This design was run with a modified .lib file in place of the original IHP SG13G2 PDK's. Gate delays, capacitances and power were changed (see the excerpt below), so these are not the results of the original IHP SG13G2. The PDK's .lef, .gds and wire RC files are unchanged.

[config.mk]
export PLATFORM = ihp-sg13g2
export DESIGN_NAME = ifetch_ctrl
export DESIGN_NICKNAME = d
export VERILOG_FILES = /design/src/rtl/ifetch_ctrl_pkg.sv /design/src/rtl/ifetch_slot.sv /design/src/rtl/ifetch_ctrl.sv
export SDC_FILE = /design/constraint.sdc
export NUM_CORES = 1
export LEC_CHECK = 0
export ABC_AREA = 1
export BUFFER_PORTS_ARGS = -buffer_cell sg13g2_buf_2
export CAP_MARGIN = 20
export CORE_UTILIZATION = 55
export CTS_CLUSTER_DIAMETER = 200
export DETAILED_ROUTE_END_ITERATION = 8
export LIB_FILES = /design/modified/sg13g2_stdcell_typ_1p20V_25C.lib
export PLACE_DENSITY = 0.88
export SLEW_MARGIN = 5
export SYNTH_ARGS = -nofsm -noshare
export SYNTH_HDL_FRONTEND = slang
export SYNTH_HIERARCHICAL = 1
export SYNTH_SLANG_ARGS = --single-unit
[constraint.sdc]
create_clock -name clk -period 2.42 [get_ports clk]
set_clock_uncertainty 0.1 [all_clocks]
set_input_delay 0.121 -clock clk [delete_from_list [all_inputs] [get_ports clk]]
set_output_delay 0.121 -clock clk [all_outputs]
set_load 0.01 [all_outputs]
[src/rtl/ifetch_ctrl_pkg.sv]
// Shared widths, reset PC and fetch FSM state type for the instruction-fetch controller.
package ifetch_ctrl_pkg;

    localparam int unsigned WORD_WIDTH    = 32;
    localparam int unsigned INSTR_WIDTH   = 32;
    localparam int unsigned PC_STEP_BYTES = 4;
    localparam logic [WORD_WIDTH-1:0] PC_BASE = 32'h0000_3000;

    typedef enum logic [1:0] {
        ST_REQ  = 2'd0,
        ST_WAIT = 2'd1,
        ST_HOLD = 2'd2,
        ST_DROP = 2'd3
    } fetch_state_t;

endpackage

[src/rtl/ifetch_slot.sv]
// IF/ID output register with a one-entry hold buffer for responses that arrive while decode is stalled.
module ifetch_slot #(
    parameter int unsigned AW = 32,
    parameter int unsigned IW = 32
) (
    input  logic          clk,
    input  logic          rst,
    input  logic          load_resp,
    input  logic [IW-1:0] resp_data,
    input  logic [AW-1:0] resp_pc,
    input  logic          capture,
    input  logic          load_hold,
    input  logic          consume,
    input  logic          flush,
    output logic          instr_valid,
    output logic [IW-1:0] instr,
    output logic [AW-1:0] instr_pc
);

    logic          hold_valid;
    logic [IW-1:0] hold_data;
    logic [AW-1:0] hold_pc;

    always_ff @(posedge clk) begin
        if (rst) begin
            instr_valid <= 1'b0;
            instr       <= '0;
            instr_pc    <= '0;
            hold_valid  <= 1'b0;
            hold_data   <= '0;
            hold_pc     <= '0;
        end else if (flush) begin
            instr_valid <= 1'b0;
            hold_valid  <= 1'b0;
        end else begin
            if (load_resp) begin
                instr_valid <= 1'b1;
                instr       <= resp_data;
                instr_pc    <= resp_pc;
            end else if (load_hold && hold_valid) begin
                instr_valid <= 1'b1;
                instr       <= hold_data;
                instr_pc    <= hold_pc;
                hold_valid  <= 1'b0;
            end else if (consume) begin
                instr_valid <= 1'b0;
            end
            if (capture) begin
                hold_valid <= 1'b1;
                hold_data  <= resp_data;
                hold_pc    <= resp_pc;
            end
        end
    end

endmodule

[src/rtl/ifetch_ctrl.sv]
// Fetch controller: one outstanding imem request, decode-stall hold buffer, redirect flush with stale-response drop.
module ifetch_ctrl
    import ifetch_ctrl_pkg::*;
#(
    parameter int unsigned AW      = WORD_WIDTH,
    parameter int unsigned IW      = INSTR_WIDTH,
    parameter int unsigned PC_STEP = PC_STEP_BYTES
) (
    input  logic          clk,
    input  logic          rst,
    input  logic [AW-1:0] pc,
    output logic [AW-1:0] npc,
    output logic          stallF,
    input  logic          redirect_valid,
    input  logic [AW-1:0] redirect_target,
    output logic          imem_req_valid,
    input  logic          imem_req_ready,
    output logic [AW-1:0] imem_req_addr,
    input  logic          imem_resp_valid,
    input  logic [IW-1:0] imem_resp_data,
    output logic          instr_valid,
    output logic [IW-1:0] instr,
    output logic [AW-1:0] instr_pc,
    input  logic          stallD
);

    fetch_state_t state_q, state_d;
    logic slot_free, consume;
    logic deliver_resp, deliver_hold, capture;

    assign slot_free = !instr_valid || !stallD;
    assign consume   = instr_valid && !stallD;

    always_ff @(posedge clk) begin
        if (rst) state_q <= ST_REQ;
        else     state_q <= state_d;
    end

    // A redirect wins over everything; an accepted or outstanding old request must be dropped.
    always_comb begin
        state_d = state_q;
        unique case (state_q)
            ST_REQ: begin
                if (imem_req_ready) state_d = redirect_valid ? ST_DROP : ST_WAIT;
            end
            ST_WAIT: begin
                if (redirect_valid)       state_d = imem_resp_valid ? ST_REQ : ST_DROP;
                else if (imem_resp_valid) state_d = slot_free ? ST_REQ : ST_HOLD;
            end
            ST_HOLD: begin
                if (redirect_valid || slot_free) state_d = ST_REQ;
            end
            ST_DROP: begin
                if (imem_resp_valid) state_d = ST_REQ;
            end
            default: state_d = ST_REQ;
        endcase
    end

    always_comb begin
        imem_req_valid = (state_q == ST_REQ) && !rst;
        imem_req_addr  = pc;
        deliver_resp   = (state_q == ST_WAIT) && imem_resp_valid && slot_free && !redirect_valid;
        capture        = (state_q == ST_WAIT) && imem_resp_valid && !slot_free && !redirect_valid;
        deliver_hold   = (state_q == ST_HOLD) && slot_free && !redirect_valid;
        stallF         = !(redirect_valid || deliver_resp || deliver_hold);
        npc            = redirect_valid ? redirect_target : pc + AW'(PC_STEP);
    end

    ifetch_slot #(
        .AW (AW),
        .IW (IW)
    ) u_slot (
        .clk         (clk),
        .rst         (rst),
        .load_resp   (deliver_resp),
        .resp_data   (imem_resp_data),
        .resp_pc     (pc),
        .capture     (capture),
        .load_hold   (deliver_hold),
        .consume     (consume),
        .flush       (redirect_valid),
        .instr_valid (instr_valid),
        .instr       (instr),
        .instr_pc    (instr_pc)
    );

endmodule

[ihp-sg13g2_excerpts/config.mk]
# Some lines of ihp-sg13g2/config.mk
# A value set with ?= is a default, which the design's own settings replace.
export DONT_USE_CELLS += \
sg13g2_lgcp_1 \
sg13g2_sighold \
sg13g2_slgcp_1 \
sg13g2_dfrbp_2
export IO_PLACER_V ?= Metal2
export IO_PLACER_H ?= Metal3
export CORE_MARGIN ?= 17.5
export PLACE_DENSITY ?= 0.65
export MIN_ROUTING_LAYER    ?= Metal2
export MAX_ROUTING_LAYER    ?= Metal5
[ihp-sg13g2_excerpts/tech.lef]
# Some lines of ihp-sg13g2/lef/sg13g2_tech.lef
LAYER Metal1
  TYPE ROUTING ;
  DIRECTION HORIZONTAL ;
  PITCH 0.42 ;
  WIDTH 0.16 ;
END Metal1
LAYER Metal2
  TYPE ROUTING ;
  DIRECTION VERTICAL ;
  PITCH 0.48 ;
  WIDTH 0.20 ;
END Metal2
LAYER Metal3
  TYPE ROUTING ;
  DIRECTION HORIZONTAL ;
  PITCH 0.42 ;
  WIDTH 0.20 ;
END Metal3
LAYER Metal4
  TYPE ROUTING ;
  DIRECTION VERTICAL ;
  PITCH 0.48 ;
  WIDTH 0.20 ;
END Metal4
LAYER Metal5
  TYPE ROUTING ;
  DIRECTION HORIZONTAL ;
  PITCH 0.42 ;
  WIDTH 0.20 ;
END Metal5
# Some lines of ihp-sg13g2/lef/sg13g2_stdcell.lef
SITE CoreSite
  CLASS CORE ;
  SIZE 0.48 BY 3.78 ;
END CoreSite
[ihp-sg13g2_excerpts/setRC.tcl]
# Some lines of ihp-sg13g2/setRC.tcl
# kohm/um and pF/um, for estimates until the routed wires are extracted.
set_layer_rc -layer Metal2 -resistance 2.53519E-03 -capacitance 1.69121E-04
set_layer_rc -layer Metal3 -resistance 1.54329E-03 -capacitance 1.82832E-04
set_layer_rc -layer Metal4 -resistance 6.31424E-04 -capacitance 1.66454E-04
set_layer_rc -layer Metal5 -resistance 6.84051E-04 -capacitance 8.57431E-05
set_wire_rc -signal -resistance 2.07259E-03 -capacitance 1.73072E-04
set_wire_rc -clock -resistance 2.48603E-03 -capacitance 1.44812E-04
[ihp-sg13g2_excerpts/modified/cells.lib]
/* Modified .lib (not the original IHP SG13G2 values) */
/* Excerpt of the modified library that the flow read. Cells: for some kinds of gate, the type with
   the most total area after synthesis (run 1). It also covers part of the worst setup path after
   synthesis (run 1). Some of that path's arcs have their delay table, with only the index points
   near the path's slews and loads. The other tables are samples, cut to their first index points.
   Everything else is left out. */
/* /design/modified/sg13g2_stdcell_typ_1p20V_25C.lib (modified) */
library (sg13g2_stdcell_typ_1p20V_25C) {
  delay_model : table_lookup;
  capacitive_load_unit (1,pf);
  leakage_power_unit : "1pW";
  time_unit : "1ns";
  voltage_unit : "1V";
  nom_voltage : 1.2;
  power_lut_template (POWER_7x7ds1) {
    variable_1 : input_transition_time;
    variable_2 : total_output_net_capacitance;
  }
  lu_table_template (TIMING_DELAY_7x7ds1) {
    variable_1 : input_net_transition;
    variable_2 : total_output_net_capacitance;
  }
  power_lut_template (passive_POWER_7x1ds1) {
    variable_1 : input_transition_time;
  }
  cell (sg13g2_a21oi_1) {
    area : 9.072;
    cell_leakage_power : 72.1205;
    pin (Y) {
      direction : "output";
      function : "!((A1*A2)+B1)";
      max_capacitance : 0.3;
      timing () {
        related_pin : "A1";
        timing_sense : negative_unate;
        timing_type : combinational;
        cell_rise (TIMING_DELAY_7x7ds1) {
          index_1 ("0.0186, 0.0966");
          index_2 ("0.001, 0.0234, 0.039");
          values ( \
            "0.0614524, 0.234101, 0.352044", \
            "0.0951686, 0.276622, 0.395121" \
          );
        }
      }
    }
    pin (A1) {
      direction : "input";
      capacitance : 0.00310434;
    }
    pin (A2) {
      direction : "input";
      capacitance : 0.00314097;
    }
    pin (B1) {
      direction : "input";
      capacitance : 0.00296464;
    }
  }
  cell (sg13g2_buf_8) {
    area : 23.5872;
    cell_leakage_power : 297.857;
    pin (X) {
      direction : "output";
      function : "A";
      max_capacitance : 2.4;
      timing () {
        related_pin : "A";
        timing_sense : positive_unate;
        timing_type : combinational;
        cell_rise (TIMING_DELAY_7x7ds1) {
          index_1 ("0.0186, 0.0966, 0.174");
          index_2 ("0.001, 0.1872");
          values ( \
            "0.0860404, 0.198215", \
            "0.144265, 0.25825", \
            "0.182145, 0.299154" \
          );
        }
      }
    }
    pin (A) {
      direction : "input";
      capacitance : 0.00925104;
    }
  }
  cell (sg13g2_dfrbpq_1) {
    area : 48.9888;
    cell_leakage_power : 265.468;
    pin (Q) {
      direction : "output";
      function : "IQ";
      max_capacitance : 0.3;
      timing () {
        related_pin : "CLK";
        timing_sense : non_unate;
        timing_type : rising_edge;
        cell_rise (TIMING_DELAY_7x7ds1) {
          index_1 ("0.0186, 0.0966");
          index_2 ("0.001, 0.0234");
          values ( \
            "0.209458, 0.296885", \
            "0.259803, 0.348001" \
          );
        }
      }
    }
    pin (CLK) {
      direction : "input";
      capacitance : 0.00252041;
      internal_power () {
        rise_power (passive_POWER_7x1ds1) {
          index_1 ("0.0186, 0.0966");
          values ( \
            "0.0160179, 0.0154577" \
          );
        }
      }
    }
    pin (D) {
      direction : "input";
      capacitance : 0.00129185;
    }
    pin (RESET_B) {
      direction : "input";
      capacitance : 0.00462886;
    }
    ff (IQ,IQN) {
      clear : "RESET_B'";
      clocked_on : "CLK";
      next_state : "D";
    }
  }
  cell (sg13g2_inv_1) {
    area : 5.4432;
    cell_leakage_power : 37.8019;
    pin (Y) {
      direction : "output";
      function : "!(A)";
      max_capacitance : 0.3;
      internal_power () {
        related_pin : "A";
        rise_power (POWER_7x7ds1) {
          index_1 ("0.0186, 0.0966");
          index_2 ("0.001, 0.0234, 0.039");
          values ( \
            "0.00174613, 0.00224541, 0.00223854", \
            "0.00174561, 0.00196748, 0.00205564" \
          );
        }
      }
    }
    pin (A) {
      direction : "input";
      capacitance : 0.00272408;
    }
  }
  cell (sg13g2_inv_2) {
    area : 7.2576;
    pin (Y) {
      direction : "output";
      function : "!(A)";
      max_capacitance : 0.6;
      timing () {
        related_pin : "A";
        timing_sense : negative_unate;
        timing_type : combinational;
        cell_fall (TIMING_DELAY_7x7ds1) {
          index_1 ("0.0966, 0.174");
          index_2 ("0.001, 0.0468");
          values ( \
            "0.0393508, 0.134836", \
            "0.0494065, 0.173868" \
          );
        }
      }
    }
    pin (A) {
      direction : "input";
      capacitance : 0.00539114;
    }
  }
  cell (sg13g2_mux2_1) {
    area : 18.144;
    cell_leakage_power : 216.778;
    pin (X) {
      direction : "output";
      function : "(!S*A0)+(S*A1)";
      max_capacitance : 0.3;
      timing () {
        related_pin : "A0";
        timing_sense : positive_unate;
        timing_type : combinational;
        cell_rise (TIMING_DELAY_7x7ds1) {
          index_1 ("0.0186, 0.0966");
          index_2 ("0.001, 0.0234");
          values ( \
            "0.0637652, 0.120764", \
            "0.0924288, 0.149696" \
          );
        }
      }
    }
    pin (A0) {
      direction : "input";
      capacitance : 0.00291958;
    }
    pin (A1) {
      direction : "input";
      capacitance : 0.00302884;
    }
    pin (S) {
      direction : "input";
      capacitance : 0.00530283;
    }
  }
  cell (sg13g2_nand2_2) {
    area : 10.8864;
    cell_leakage_power : 123.658;
    pin (Y) {
      direction : "output";
      function : "!(A*B)";
      max_capacitance : 0.6;
      timing () {
        related_pin : "A";
        timing_sense : negative_unate;
        timing_type : combinational;
        cell_fall (TIMING_DELAY_7x7ds1) {
          index_1 ("0.0186, 0.0966, 0.174, 0.3294");
          index_2 ("0.001, 0.0468");
          values ( \
            "0.0396954, 0.183736", \
            "0.0695898, 0.242936", \
            "0.0864569, 0.294355", \
            "0.10916, 0.375256" \
          );
        }
      }
      timing () {
        related_pin : "B";
        timing_sense : negative_unate;
        timing_type : combinational;
        cell_fall (TIMING_DELAY_7x7ds1) {
          index_1 ("0.0186, 0.0966");
          index_2 ("0.001, 0.0468");
          values ( \
            "0.0479619, 0.190455", \
            "0.0820184, 0.243319" \
          );
        }
      }
    }
    pin (A) {
      direction : "input";
      capacitance : 0.00687769;
    }
    pin (B) {
      direction : "input";
      capacitance : 0.00702715;
    }
  }
  cell (sg13g2_nor2b_1) {
    area : 9.072;
    cell_leakage_power : 58.6161;
    pin (Y) {
      direction : "output";
      function : "!(A+!B_N)";
      max_capacitance : 0.3;
      timing () {
        related_pin : "A";
        timing_sense : negative_unate;
        timing_type : combinational;
        cell_rise (TIMING_DELAY_7x7ds1) {
          index_1 ("0.0186, 0.0966");
          index_2 ("0.001, 0.0234");
          values ( \
            "0.0293173, 0.139513", \
            "0.0483509, 0.168789" \
          );
        }
      }
      internal_power () {
        related_pin : "B_N";
        rise_power (POWER_7x7ds1) {
          index_1 ("0.0186, 0.0966");
          index_2 ("0.001, 0.0234");
          values ( \
            "0.00445316, 0.00462386", \
            "0.00435147, 0.00456998" \
          );
        }
      }
    }
    pin (A) {
      direction : "input";
      capacitance : 0.00280654;
    }
    pin (B_N) {
      direction : "input";
      capacitance : 0.00217529;
    }
  }
  cell (sg13g2_nor4_1) {
    area : 10.8864;
    pin (Y) {
      direction : "output";
      function : "!(A+B+C+D)";
      max_capacitance : 0.3;
      timing () {
        related_pin : "D";
        timing_sense : negative_unate;
        timing_type : combinational;
        cell_rise (TIMING_DELAY_7x7ds1) {
          index_1 ("0.0966, 0.174, 0.3294");
          index_2 ("0.001, 0.0234");
          values ( \
            "0.0794645, 0.303913", \
            "0.0952317, 0.326407", \
            "0.11805, 0.374275" \
          );
        }
      }
    }
    pin (A) {
      direction : "input";
      capacitance : 0.00286728;
    }
    pin (B) {
      direction : "input";
      capacitance : 0.00288288;
    }
    pin (C) {
      direction : "input";
      capacitance : 0.00285344;
    }
    pin (D) {
      direction : "input";
      capacitance : 0.00271929;
    }
  }
  cell (sg13g2_nor4_2) {
    area : 21.7728;
    pin (Y) {
      direction : "output";
      function : "!(A+B+C+D)";
      max_capacitance : 0.6;
      timing () {
        related_pin : "D";
        timing_sense : negative_unate;
        timing_type : combinational;
        cell_rise (TIMING_DELAY_7x7ds1) {
          index_1 ("0.0186, 0.0966");
          index_2 ("0.001, 0.0468, 0.078");
          values ( \
            "0.0516807, 0.282129, 0.435439", \
            "0.0718259, 0.303391, 0.457293" \
          );
        }
      }
    }
    pin (A) {
      direction : "input";
      capacitance : 0.00552852;
    }
    pin (B) {
      direction : "input";
      capacitance : 0.00548847;
    }
    pin (C) {
      direction : "input";
      capacitance : 0.00544518;
    }
    pin (D) {
      direction : "input";
      capacitance : 0.00531261;
    }
  }
  cell (sg13g2_tiehi) {
    area : 7.2576;
    cell_leakage_power : 34.8397;
    pin (L_HI) {
      direction : "output";
      function : "1";
    }
  }
}
# results with the modified .lib
Use of the excerpt's cells after synthesis (run 1)
Instances and area: dfrbpq_1 (number 132, area of all instances 6466.5 um^2); nor2b_1 (number 261, area of all instances 2367.8 um^2); inv_1 (number 72, area of all instances 391.9 um^2); buf_8 (number 16, area of all instances 377.4 um^2); a21oi_1 (number 31, area of all instances 281.2 um^2); nor4_2 (number 9, area of all instances 196.0 um^2); inv_2 (number 11, area of all instances 79.8 um^2); mux2_1 (number 3, area of all instances 54.4 um^2); nor4_1 (number 3, area of all instances 32.7 um^2); nand2_2 (number 2, area of all instances 21.8 um^2); tiehi (number 2, area of all instances 14.5 um^2); types not in the excerpt (13) (number 575, area of all instances 4944.2 um^2); all cells (number 1117, area of all instances 15228.2 um^2).

Worst setup path after synthesis (run 1), arc by arc
OpenSTA, ideal clock, no wires.

Kind: input to output. Arrival at the input port: 0.1210 ns.

Arc by arc: nand2_2 (pins B to Y, edge in and out rise to fall, input slew 0.0000 ns, output load 0.0132 pF, arc delay 0.0768 ns); nor4_2 (pins D to Y, edge in and out fall to rise, input slew 0.0693 ns, output load 0.0112 pF, arc delay 0.1165 ns); inv_2 (pins A to Y, edge in and out rise to fall, input slew 0.1316 ns, output load 0.0106 pF, arc delay 0.0666 ns); nor4_2 (pins D to Y, edge in and out fall to rise, input slew 0.0470 ns, output load 0.0112 pF, arc delay 0.1107 ns); inv_2 (pins A to Y, edge in and out rise to fall, input slew 0.1300 ns, output load 0.0106 pF, arc delay 0.0663 ns); nor4_2 (pins D to Y, edge in and out fall to rise, input slew 0.0467 ns, output load 0.0112 pF, arc delay 0.1106 ns); inv_2 (pins A to Y, edge in and out rise to fall, input slew 0.1299 ns, output load 0.0106 pF, arc delay 0.0662 ns); nor4_2 (pins D to Y, edge in and out fall to rise, input slew 0.0467 ns, output load 0.0112 pF, arc delay 0.1106 ns); inv_2 (pins A to Y, edge in and out rise to fall, input slew 0.1299 ns, output load 0.0106 pF, arc delay 0.0662 ns); nor4_2 (pins D to Y, edge in and out fall to rise, input slew 0.0467 ns, output load 0.0112 pF, arc delay 0.1106 ns); inv_2 (pins A to Y, edge in and out rise to fall, input slew 0.1299 ns, output load 0.0106 pF, arc delay 0.0662 ns); nor4_2 (pins D to Y, edge in and out fall to rise, input slew 0.0467 ns, output load 0.0112 pF, arc delay 0.1106 ns); inv_2 (pins A to Y, edge in and out rise to fall, input slew 0.1299 ns, output load 0.0106 pF, arc delay 0.0662 ns); nor4_2 (pins D to Y, edge in and out fall to rise, input slew 0.0467 ns, output load 0.0112 pF, arc delay 0.1106 ns); inv_2 (pins A to Y, edge in and out rise to fall, input slew 0.1299 ns, output load 0.0106 pF, arc delay 0.0662 ns); nor4_2 (pins D to Y, edge in and out fall to rise, input slew 0.0467 ns, output load 0.0155 pF, arc delay 0.1322 ns); nand2_2 (pins A to Y, edge in and out rise to fall, input slew 0.1586 ns, output load 0.0132 pF, arc delay 0.1365 ns); nor4_1 (pins D to Y, edge in and out fall to rise, input slew 0.1049 ns, output load 0.0029 pF, arc delay 0.0998 ns); nor3_1 (pins C to Y, edge in and out rise to fall, input slew 0.0995 ns, output load 0.0027 pF, arc delay 0.0444 ns); nor2b_1 (pins A to Y, edge in and out fall to rise, input slew 0.0544 ns, output load 0.0100 pF, arc delay 0.0842 ns).

Arrival time: 1.9393 ns. Data required time: 2.1990 ns. Path slack: 0.2597 ns.

# results with the modified .lib
==> results of run 1 <==
==> per-layer routing <==
metal | vias up | part of all wire | GRT usage
Metal3 | 342 | 0.40 | 0.1748
Metal2 | 3971 | 0.55 | 0.3329
Metal1 | 4499 | - | -
Metal5 | - | 0.00055 | 0
Metal4 | 2 | 0.056 | 0.006287
==> critical path: stages <==
cell	delay, ps
buf_16	80
nand2_2	100
nor4_2	130
inv_2	70
nor4_2	110
inv_2	70
nor4_2	150
inv_2	70
nor4_2	110
inv_2	60
nor4_2	100
inv_2	70
nor4_2	130
inv_2	80
nor4_2	120
inv_2	70
nor4_2	180
nand2_2	190
inv_2	80
nor3_2	40
a21oi_2	90
inv_2	40
buf_2	120
==> per-stage QoR <==
| stage | setup slack, ps | setup TNS (ps) | hold WS (ps) |
|---|---|---|---|
| 3_5_place_dp | -156.6 | -473.6 | 241.9 |
| 2_1_floorplan | 259.7 | 0 | 84.53 |
| 4_1_cts | -29.02 | -62.75 | 7.503 |
| 3_3_place_gp | -101.0 | -183.2 | 238.3 |
| 5_1_grt | -401.7 | -2833 | 73.40 |
| 6_report | -187.2 | -1030 | 47.92 |
==> path summary, 6_finish.rpt <==
path / depth (start not counted) / slack, ps / start / endpoint
hold / removal: 5 / 50 / redirect_valid / u_slot/instr_pc[23]
setup / recovery: 23 / -190 / pc[3] / npc[28]
hold reg to reg: 2 / 260 / u_slot/hold_data[30] / u_slot/hold_data[30]
setup reg to reg: 8 / 110 / state_q[1] / state_q[0]
==> registers in the layout, summed over array words and instances (netlist names) <==
signal	flops
state_q	2
u_slot/hold_data	32
u_slot/hold_pc	32
u_slot/hold_valid	1
u_slot/instr	32
u_slot/instr_pc	32
u_slot/instr_valid	1
==> kinds of logic after synthesis <==
logic type      Yosys count  synth area share
buf+inv                 187            0.1249
flops                   132            0.4246
compound gates           33           0.02013
mux                       3          0.003574
simple gates            760            0.4258
other cells               2         0.0009532
==> synth_stat cells <==
master	count	area, µm²
inv_4	2	21.77
a21oi_2	1	14.52
buf_8	16	377.4
a22oi_1	1	10.85
nor2b_1	261	2368
inv_1	72	391.9
nor2_1	306	2221
dfrbpq_1	132	6467
buf_1	46	333.8
nor4_1	3	32.66
nand2_1	2	14.52
a21oi_1	31	281.2
mux2_1	3	54.43
buf_4	8	116.1
nor2b_2	2	25.40
nand2_2	2	21.77
tiehi	2	14.52
nor3_1	171	1551
inv_2	11	79.83
buf_2	24	217.7
buf_16	8	362.9
nor2_2	2	21.77
nor4_2	9	196.0
nor3_2	2	32.66
==> cell type report <==
type / instances / area [µm²] / area share
clock buffer: 49 / 1504 / 0.07167
clock inverter: 4 / 21.77 / 0.001037
inverter: 85 / 509.8 / 0.02429
multi-input combinational: 796 / 6933 / 0.3303
sequential: 132 / 6467 / 0.3081
tie: 132 / 958.0 / 0.04565
timing repair buffer: 453 / 4594 / 0.2189
==> timing repair <==
item,in CTS,in global routing
hold endpoints to repair,132,0
hold buffers,79,0
resized for setup,8,32
endpoints found under the setup margin,4,33
pin swaps,0,5
setup buffers,11,8
==> power by group <==
| group | internal [mW] | total (mW) | switching (mW) |
|---|---|---|---|
| clock | 2.66 | 3.47 | 0.815 |
| combinational | 0.341 | 0.619 | 0.277 |
| sequential | 4.28 | 4.29 | 0.00611 |
==> impl_results.md, run 1 <==
* Boundary Pins at 233
* Run status: finished, violations left
* Critical path startpoint category: input pin
* Initial core utilization at 0.5641
* Tmin final at 2607 ps
* VDD IR max at 11.33 mV
* Vias/cell at 5.339
* GPL Wtd Cong at 0.5626
* CP Max Fanout at 4
* Max-slew headroom at 0.8670
* Pwr/cell area at 399.3 mW/mm²
* Max-slew violations at 0
* Count of state elements after synthesis at 132
* Die Y at 201.4 µm
* Final Power at 8.380 mW
* Critical path class: input pin to output port
* Routed WL at 38.29 mm
* Buffers on Ports at 232
* Global route overflow at 0
* Clock transition at path regs at 40 ps
* Synthesized netlist cell count at 1117
* Failing checks: max-fanout violations, negative setup slack
* Pleak at 284.4 nW
* DRC viols at 0
* Post-route ant nets at 0
* Placed inst area at 0.01780 mm²
* CTS H-tree depth at 5
* Distinct cell type count after synthesis at 24
* Post-Layout Cell Count at 1651
* WL/cell at 23.19 µm
* Post-placement cell count at 1505
* Number of hold violations in the final report at 0
* First-pass GRT wire length at 58.26 mm
* Register area share after synthesis at 0.4246
* Final WS setup at -187.2 ps
* Filler cells at 1150
* Dpl hpwl at 27.74 mm
* Util after Layout at 0.7775
* Worst EP arrival at 2390 ps
* Worst skew pair latency at 640 ps
* GRT Total Usage at 0.1241
* WL Metal2 at 20.96 mm
* Core area at 0.02699 mm²
* Area Growth Syn to Fin at 37.82%
* Vias in the first global route at 8686
* Tcrit/Tclk final at 1.077
* Site Rows at 43
* Nets at 1751
* Proportion of layout cells with a drive suffix above 1 at 0.2078
* Max frequency at 0.3836 GHz
* Clock Tree Root: buf_8
* Mapped cell area at 0.01523 mm²
* Die area at 0.04056 mm²
* Max-Cap Viols at 0
* Max-fanout violation count at 1
* Worst EP required at 2200 ps
* Wire length on Metal3 at 15.15 mm
* Ys Warns at 4
* Hold WC Path Type: input pin to register
* Initial antenna violation count at 0
* Largest net degree at the start of global routing at 17
* Commonest non-fill, non-tap cell in the layout: nor2_1
* CTS tree: built
* DR pass1 iterations at 5
* Final setup fails at 7
* Die width at 201.4 µm
* Syn_area_per_cell at 13.63 µm²
* Worst setup EP type: output port
* Clk sinks at 132
* TAP cells at 0
* First DRT Iteration DRCs at 599
* Metal4 wire length at 2.158 mm
* Fin area at 0.02099 mm²
* Antenna cells at 0
* CTS buffer count at 49
* RSZ-0062 raised after global routing: yes
* Clk buf depth at 3
* Most frequent cells in the layout: 303 x nor2_1, 260 x nor2b_1, 233 x buf_2
* Via count at 8814
* Slew @ Worst Pin at 333.6 ps
Power figures use the tool's default switching activity.
==> inputs of run 2 (changes only) <==
- SETUP_SLACK_MARGIN: unset -> 0.1
# results with the modified .lib
==> impl_results.md, run 2 (synthesized netlist as in run 1, its figures left out) <==
* Run status: finished, violations left (unchanged)
* Failing checks: max-fanout violations, negative setup slack (unchanged)
* Worst skew pair latency at 640 ps (about the same)
* DRC viols at 0 (unchanged)
* Origin of the worst setup path: pc[3] (unchanged)
* Final WS setup at -181.6 ps (was -187.2 ps)
* Hold_sp: redirect_valid (unchanged)
* First-pass GRT wire length at 58.33 mm (was 58.26 mm)
* Slew @ Worst Pin at 337.5 ps (was 333.6 ps)
* Routed WL at 38.53 mm (was 38.29 mm)
* Max-Cap Viols at 0 (unchanged)
* Number of hold violations in the final report at 0 (unchanged)
* Placed inst area at 0.01780 mm² (unchanged)
* Comb power frac at 0.073 (was 0.074)
* Max-slew violations at 0 (unchanged)
* CTS buffer count at 49 (unchanged)
* Hold WC Path Type: input pin to register (unchanged)
* Clk sinks at 132 (unchanged)
* Util after Layout at 0.7794 (was 0.7775)
* Global route overflow at 0 (unchanged)
* GPL Wtd Cong at 0.5626 (unchanged)
* VDD IR max at 10.23 mV (was 11.33 mV)
* Pint at 7.276 mW (was 7.281 mW)
* TAP cells at 0 (unchanged)
* Sequential share of power at 0.512 (about the same)
* Initial core utilization at 0.5641 (unchanged)
* Clock power share at 0.415 (was 0.414)
* Proportion of layout cells with a drive suffix above 1 at 0.2190 (was 0.2078)
* Crit-path most repeated cell: nor4_2 (was inv_2)
* Metal4 wire length at 2.466 mm (was 2.158 mm)
* Worst setup EP type: output port (unchanged)
* Clock transition at path regs at 40 ps (about the same)
* WP buf/inv at 9 (was 11)
* Initial antenna violation count at 0 (unchanged)
* GRT Total Usage at 0.1242 (was 0.1241)
* Max-fanout violation count at 1 (unchanged)
* Filler cells at 1146 (was 1150)
* DR top layer: Metal5 (unchanged)
* Nets at 1753 (was 1751)
* Most frequent cells in the layout: 303 x nor2_1, 260 x nor2b_1, 248 x buf_2 (was 303 x nor2_1, 260 x nor2b_1, 233 x buf_2)
* Switching power of the nets at 1.100 mW (was 1.099 mW)
* Tmin final at 2602 ps (was 2607 ps)
* WL Metal2 at 20.80 mm (was 20.96 mm)
* Max frequency at 0.3844 GHz (was 0.3836 GHz)
* Antenna cells at 0 (unchanged)
* Core area at 0.02699 mm² (unchanged)
* Boundary Pins at 233 (unchanged)
* Die Y at 201.4 µm (unchanged)
* Post-route ant nets at 0 (unchanged)
* CP Max Fanout at 4 (unchanged)
* Hold WS at 28.47 ps (was 47.92 ps)
* Die area at 0.04056 mm² (unchanged)
* Fin area at 0.02104 mm² (was 0.02099 mm²)
* CTS tree: built (unchanged)
* Final setup fails at 8 (was 7)
* WL/cell at 23.31 µm (was 23.19 µm)
* Slowest-stage cell, CP: nand2_2 (unchanged)
* Critical path class: input pin to output port (unchanged)
* Buffers on Ports at 232 (unchanged)
* Pleak at 282.4 nW (was 284.4 nW)
* Final Power at 8.376 mW (was 8.380 mW)
* First DRT Iteration DRCs at 636 (was 599)
* Largest net degree at the start of global routing at 17 (unchanged)
* Die width at 201.4 µm (unchanged)
* Vias in the first global route at 8713 (was 8686)
* DR pass1 iterations at 5 (unchanged)
* Clock Tree Root: buf_8 (unchanged)
* Crit-path leading delay family: simple AND/OR/NAND/NOR gates (unchanged)
* Commonest non-fill, non-tap cell in the layout: nor2_1 (unchanged)
* R2r startpoint: state_q[1] (unchanged)
* Pre-CTS setup slack at -156.6 ps (unchanged)
* Worst EP required at 2200 ps (about the same)
* CTS H-tree depth at 5 (unchanged)
* Worst EP arrival at 2380 ps (was 2390 ps)
* Site Rows at 43 (unchanged)
* Dpl hpwl at 27.74 mm (unchanged)
* Clk buf depth at 3 (unchanged)
* Crit-path cells: buf_16, nand2_2, nor4_2, inv_2, nor4_2, inv_2, nor4_2, inv_2, nor4_2, inv_2, nor4_2, inv_2, nor4_2, inv_2, nor4_2, inv_2, nor4_2, nand2_2, nor4_2, nor3_2, nor2b_1, buf_2 (was buf_16, nand2_2, nor4_2, inv_2, nor4_2, inv_2, nor4_2, inv_2, nor4_2, inv_2, nor4_2, inv_2, nor4_2, inv_2, nor4_2, inv_2, nor4_2, nand2_2, inv_2, nor3_2, a21oi_2, inv_2, buf_2)
* RSZ-0062 raised after global routing: yes (unchanged)
* Critical path startpoint category: input pin (unchanged)
* Wire length on Metal3 at 15.25 mm (was 15.15 mm)
* Vias/cell at 5.374 (was 5.339)
* Tcrit/Tclk final at 1.075 (was 1.077)
* Max-slew headroom at 0.8654 (was 0.8670)
* Area Growth Syn to Fin at 38.16% (was 37.82%)
* Switching Fraction at 0.1313 (was 0.1311)
* Max incr delay on CP at 200 ps (was 190 ps)
* Pwr/cell area at 398.1 mW/mm² (was 399.3 mW/mm²)
* Via count at 8884 (was 8814)
-- run 2: worst register-to-register path, delay by kind of cell (launching register included) --
| kind | cells | stage delay (ps) |
|---|---|---|
| flops | 1 | 290 |
| buf+inv | 5 | 960 |
| simple gates | 7 | 660 |
-- run 2: final timing paths --
kind	cells after the start	slack (ps)	end
setup / recovery	22	-180	npc[31]
hold / removal	5	30	u_slot/instr_pc[23]
setup reg to reg	12	270	u_slot/instr[23]
hold reg to reg	2	260	u_slot/hold_data[10]
-- run 2: timing repair --
action / CTS / global route
resized for setup: 12 / 45
pin swaps: 0 / 4
hold buffers: 78 / 0
endpoints found under the setup margin: 7 / 69
setup buffers: 11 / 11
endpoints found under the hold margin: 132 / 0
-- run 2: per-stage QoR --
stage / TNS (ps) / instances
6_report: -852.4 / 1653
5_1_grt: -2478 / 1653
4_1_cts: -53.84 / 1647
3_5_place_dp: -473.6 / 1505
3_3_place_gp: -183.2 / 1505
2_1_floorplan: 0 / 1247
-- run 2: power by group through the flow --
stage                     sequential, mW  clock, mW  combinational (mW)
final                               4.29       3.47               0.613
after global routing                4.29       3.61               0.659
after CTS                           4.29       3.49               0.577
after detailed placement            4.34          0               0.466
after global placement              4.34          0               0.457
after floorplan                     4.34          0               0.297
-- run 2: area by class of cell --
type | count | area (µm²) | share of cell area
Clock inverter | 4 | 21.77 | 0.001035
Inverter | 85 | 509.8 | 0.02423
Multi-Input combinational cell | 796 | 6969 | 0.3312
Timing Repair Buffer | 455 | 4610 | 0.2191
Clock buffer | 49 | 1504 | 0.07149
Sequential cell | 132 | 6467 | 0.3073
Tie cell | 132 | 958.0 | 0.04553
-- run 2: layer usage --
layer | track usage | vias up
Metal2 | 0.3325 | 4013
Metal3 | 0.1754 | 362
Metal5 | 0 | -
Metal1 | - | 4505
Metal4 | 0.006508 | 4
==> inputs of run 3 (changes only) <==
- PLACE_DENSITY: 0.88 -> 0.89
# results with the modified .lib
==> impl_results.md, run 3 (synthesized netlist as in run 1, its figures left out) <==
* Slowest-stage cell, CP: nor4_2 (was nand2_2)
* Vias in the first global route at 9156 (was 8713)
* CTS H-tree depth at 5 (unchanged)
* Dpl hpwl at 27.68 mm (was 27.74 mm)
* Hold WC Path Type: input pin to register (unchanged)
* WL/cell at 24.51 µm (was 23.31 µm)
* Max incr delay on CP at 180 ps (was 200 ps)
* Critical path startpoint category: input pin (unchanged)
* Area Growth Syn to Fin at 40.93% (was 38.16%)
* Worst EP arrival at 2470 ps (was 2380 ps)
* Pleak at 275.4 nW (was 282.4 nW)
* Max frequency at 0.3712 GHz (was 0.3844 GHz)
* Boundary Pins at 233 (unchanged)
* Vias/cell at 5.502 (was 5.374)
* TAP cells at 0 (unchanged)
* Clock transition at path regs at 40 ps (about the same)
* Largest net degree at the start of global routing at 17 (unchanged)
* CP Max Fanout at 3 (was 4)
* Number of hold violations in the final report at 0 (unchanged)
* Crit-path leading delay family: simple AND/OR/NAND/NOR gates (unchanged)
* Worst setup EP type: output port (unchanged)
* Worst skew pair latency at 640 ps (about the same)
* VDD IR max at 7.610 mV (was 10.23 mV)
* Critical path class: input pin to output port (unchanged)
* Die area at 0.04056 mm² (unchanged)
* Max-fanout violation count at 1 (unchanged)
* Failing checks: max-fanout violations, negative setup slack (unchanged)
* Tcrit/Tclk final at 1.113 (was 1.075)
* Initial antenna violation count at 0 (unchanged)
* Routed WL at 41.37 mm (was 38.53 mm)
* Clk buf depth at 3 (unchanged)
* Final Power at 8.425 mW (was 8.376 mW)
* Worst EP required at 2200 ps (about the same)
* Clk sinks at 132 (unchanged)
* Proportion of layout cells with a drive suffix above 1 at 0.2257 (was 0.2190)
* CTS buffer count at 49 (unchanged)
* Final setup fails at 10 (was 8)
* R2R Path End: u_slot/instr_pc[25] (was u_slot/instr[23])
* Most frequent cells in the layout: 300 x nor2_1, 260 x nor2b_1, 244 x buf_2 (was 303 x nor2_1, 260 x nor2b_1, 248 x buf_2)
* Max-slew violations at 0 (unchanged)
* Site Rows at 43 (unchanged)
* Pint at 7.293 mW (was 7.276 mW)
* Global route overflow at 0 (unchanged)
* GRT Total Usage at 0.1343 (was 0.1242)
* Slew @ Worst Pin at 377.3 ps (was 337.5 ps)
* Sequential share of power at 0.509 (was 0.512)
* Initial core utilization at 0.5641 (unchanged)
* Antenna cells at 0 (unchanged)
* Core area at 0.02699 mm² (unchanged)
* WP depth at 24 (was 22)
* First-pass GRT wire length at 62.91 mm (was 58.33 mm)
* Worst-case hold path end point: u_slot/hold_data[20] (was u_slot/instr_pc[23])
* Crit-path cells: buf_16, nand2_2, nor4_2, inv_2, nor4_2, inv_2, nor4_2, inv_2, nor4_2, inv_2, nor4_2, inv_2, nor4_2, inv_2, nor4_2, inv_2, nor4_2, inv_2, nor4_2, buf_1, nor3_2, nor2b_2, inv_2, buf_8 (was buf_16, nand2_2, nor4_2, inv_2, nor4_2, inv_2, nor4_2, inv_2, nor4_2, inv_2, nor4_2, inv_2, nor4_2, inv_2, nor4_2, inv_2, nor4_2, nand2_2, nor4_2, nor3_2, nor2b_1, buf_2)
* Final WS setup at -274.1 ps (was -181.6 ps)
* Tmin final at 2694 ps (was 2602 ps)
* Nets at 1788 (was 1753)
* DR pass1 iterations at 5 (unchanged)
* WP buf/inv at 12 (was 9)
* Run status: finished, violations left (unchanged)
* Max-Cap Viols at 0 (unchanged)
* Fin area at 0.02146 mm² (was 0.02104 mm²)
* Die width at 201.4 µm (unchanged)
* Switching power of the nets at 1.132 mW (was 1.100 mW)
* CTS tree: built (unchanged)
* R2r startpoint: u_slot/instr_valid (was state_q[1])
* Commonest non-fill, non-tap cell in the layout: nor2_1 (unchanged)
* Clock Tree Root: buf_8 (unchanged)
* RSZ-0062 raised after global routing: yes (unchanged)
* Via count at 9287 (was 8884)
* Setup total negative slack at -1821 ps (was -852.4 ps)
* Switching Fraction at 0.1344 (was 0.1313)
* DRC viols at 0 (unchanged)
* Die Y at 201.4 µm (unchanged)
* Worst Hold Depth at 4 (was 5)
* Hold_sp: imem_resp_data[20] (was redirect_valid)
* Pwr/cell area at 392.6 mW/mm² (was 398.1 mW/mm²)
* Clock power share at 0.414 (was 0.415)
* Pre-CTS setup slack at -198.8 ps (was -156.6 ps)
* Placed inst area at 0.01791 mm² (was 0.01780 mm²)
* Reg2Reg Setup Slack at 260 ps (was 270 ps)
* GPL Wtd Cong at 0.5663 (was 0.5626)
* Post-route ant nets at 0 (unchanged)
* Register-to-Register Path Depth at 13 (was 12)
* Buffers on Ports at 232 (unchanged)
* First DRT Iteration DRCs at 849 (was 636)
* Comb power frac at 0.077 (was 0.073)
* Max-slew headroom at 0.8495 (was 0.8654)
==> run 3: changes by cell type in the layout (fill, tap and decap cells not counted), moves of 4 or more <==
cell,before,now
buf_1,121,156
buf_8,40,46
nor3_2,11,19
buf_2,248,244
nor3_1,162,154
==> run 3: tightest hold or removal path, delay by kind of cell <==
| family | cells | cell delay, ps |
|---|---|---|
| buffers and inverters | 2 | 700 |
| AND/OR/NAND/NOR | 2 | 80 |
==> run 3: how the worst max path moves through the flow <==
stage          startpoint      end  slack [ps]
6_report            pc[3]  npc[30]        -270
5_1_grt             pc[3]  npc[30]        -490
4_1_cts             pc[3]  npc[30]         -80
3_5_place_dp        pc[3]  npc[31]        -200
3_3_place_gp        pc[3]  npc[31]        -120
2_1_floorplan       pc[3]  npc[31]         260
==> run 3: final cells by class <==
cell class | instances | area, µm²
tie cells | 132 | 958.0
clock inverters | 4 | 21.77
clock buffers | 49 | 1504
flip-flops and latches | 132 | 6467
inverters | 85 | 508.0
repair buffers | 490 | 4937
multi-input cells | 796 | 7065
fillers | 1076 | 5534
==> run 3: power by group through the flow <==
stage / combinational, mW / clock (mW) / sequential (mW)
floorplan: 0.297 / 0 / 4.34
global route: 0.690 / 3.61 / 4.29
finish: 0.645 / 3.49 / 4.29
global placement: 0.461 / 0 / 4.34
CTS: 0.601 / 3.49 / 4.29
detailed placement: 0.469 / 0 / 4.34
==> run 3: repair_timing <==
action                     4_1_cts  5_1_grt
pin swaps                        8        9
hold endpoints to repair       131        0
resized for setup               26       49
setup endpoints to repair       47       78
setup buffers                   66       25
hold buffers                    75        0
==> run 3: metrics by stage <==
step / utilization / hold WS [ps] / std cells
floorplan: - / 84.53 / 1247
global placement: 0.6631 / 237.8 / 1513
detailed placement: 0.6636 / 240.2 / 1515
CTS: 0.7898 / 162.9 / 1703
global route: 0.7950 / 176.2 / 1688
finish: 0.7950 / 209.4 / 1688
==> run 3: per-layer routing <==
| layer | up-vias | part of all wire | routed length (µm) | track usage |
|---|---|---|---|---|
| Metal2 | 4208 | 0.54 | 22430 | 0.3638 |
| Metal5 | - | 0.00041 | 17 | 0 |
| Metal3 | 504 | 0.38 | 15820 | 0.1826 |
| Metal4 | 3 | 0.075 | 3098 | 0.01169 |
| Metal1 | 4572 | - | - | - |
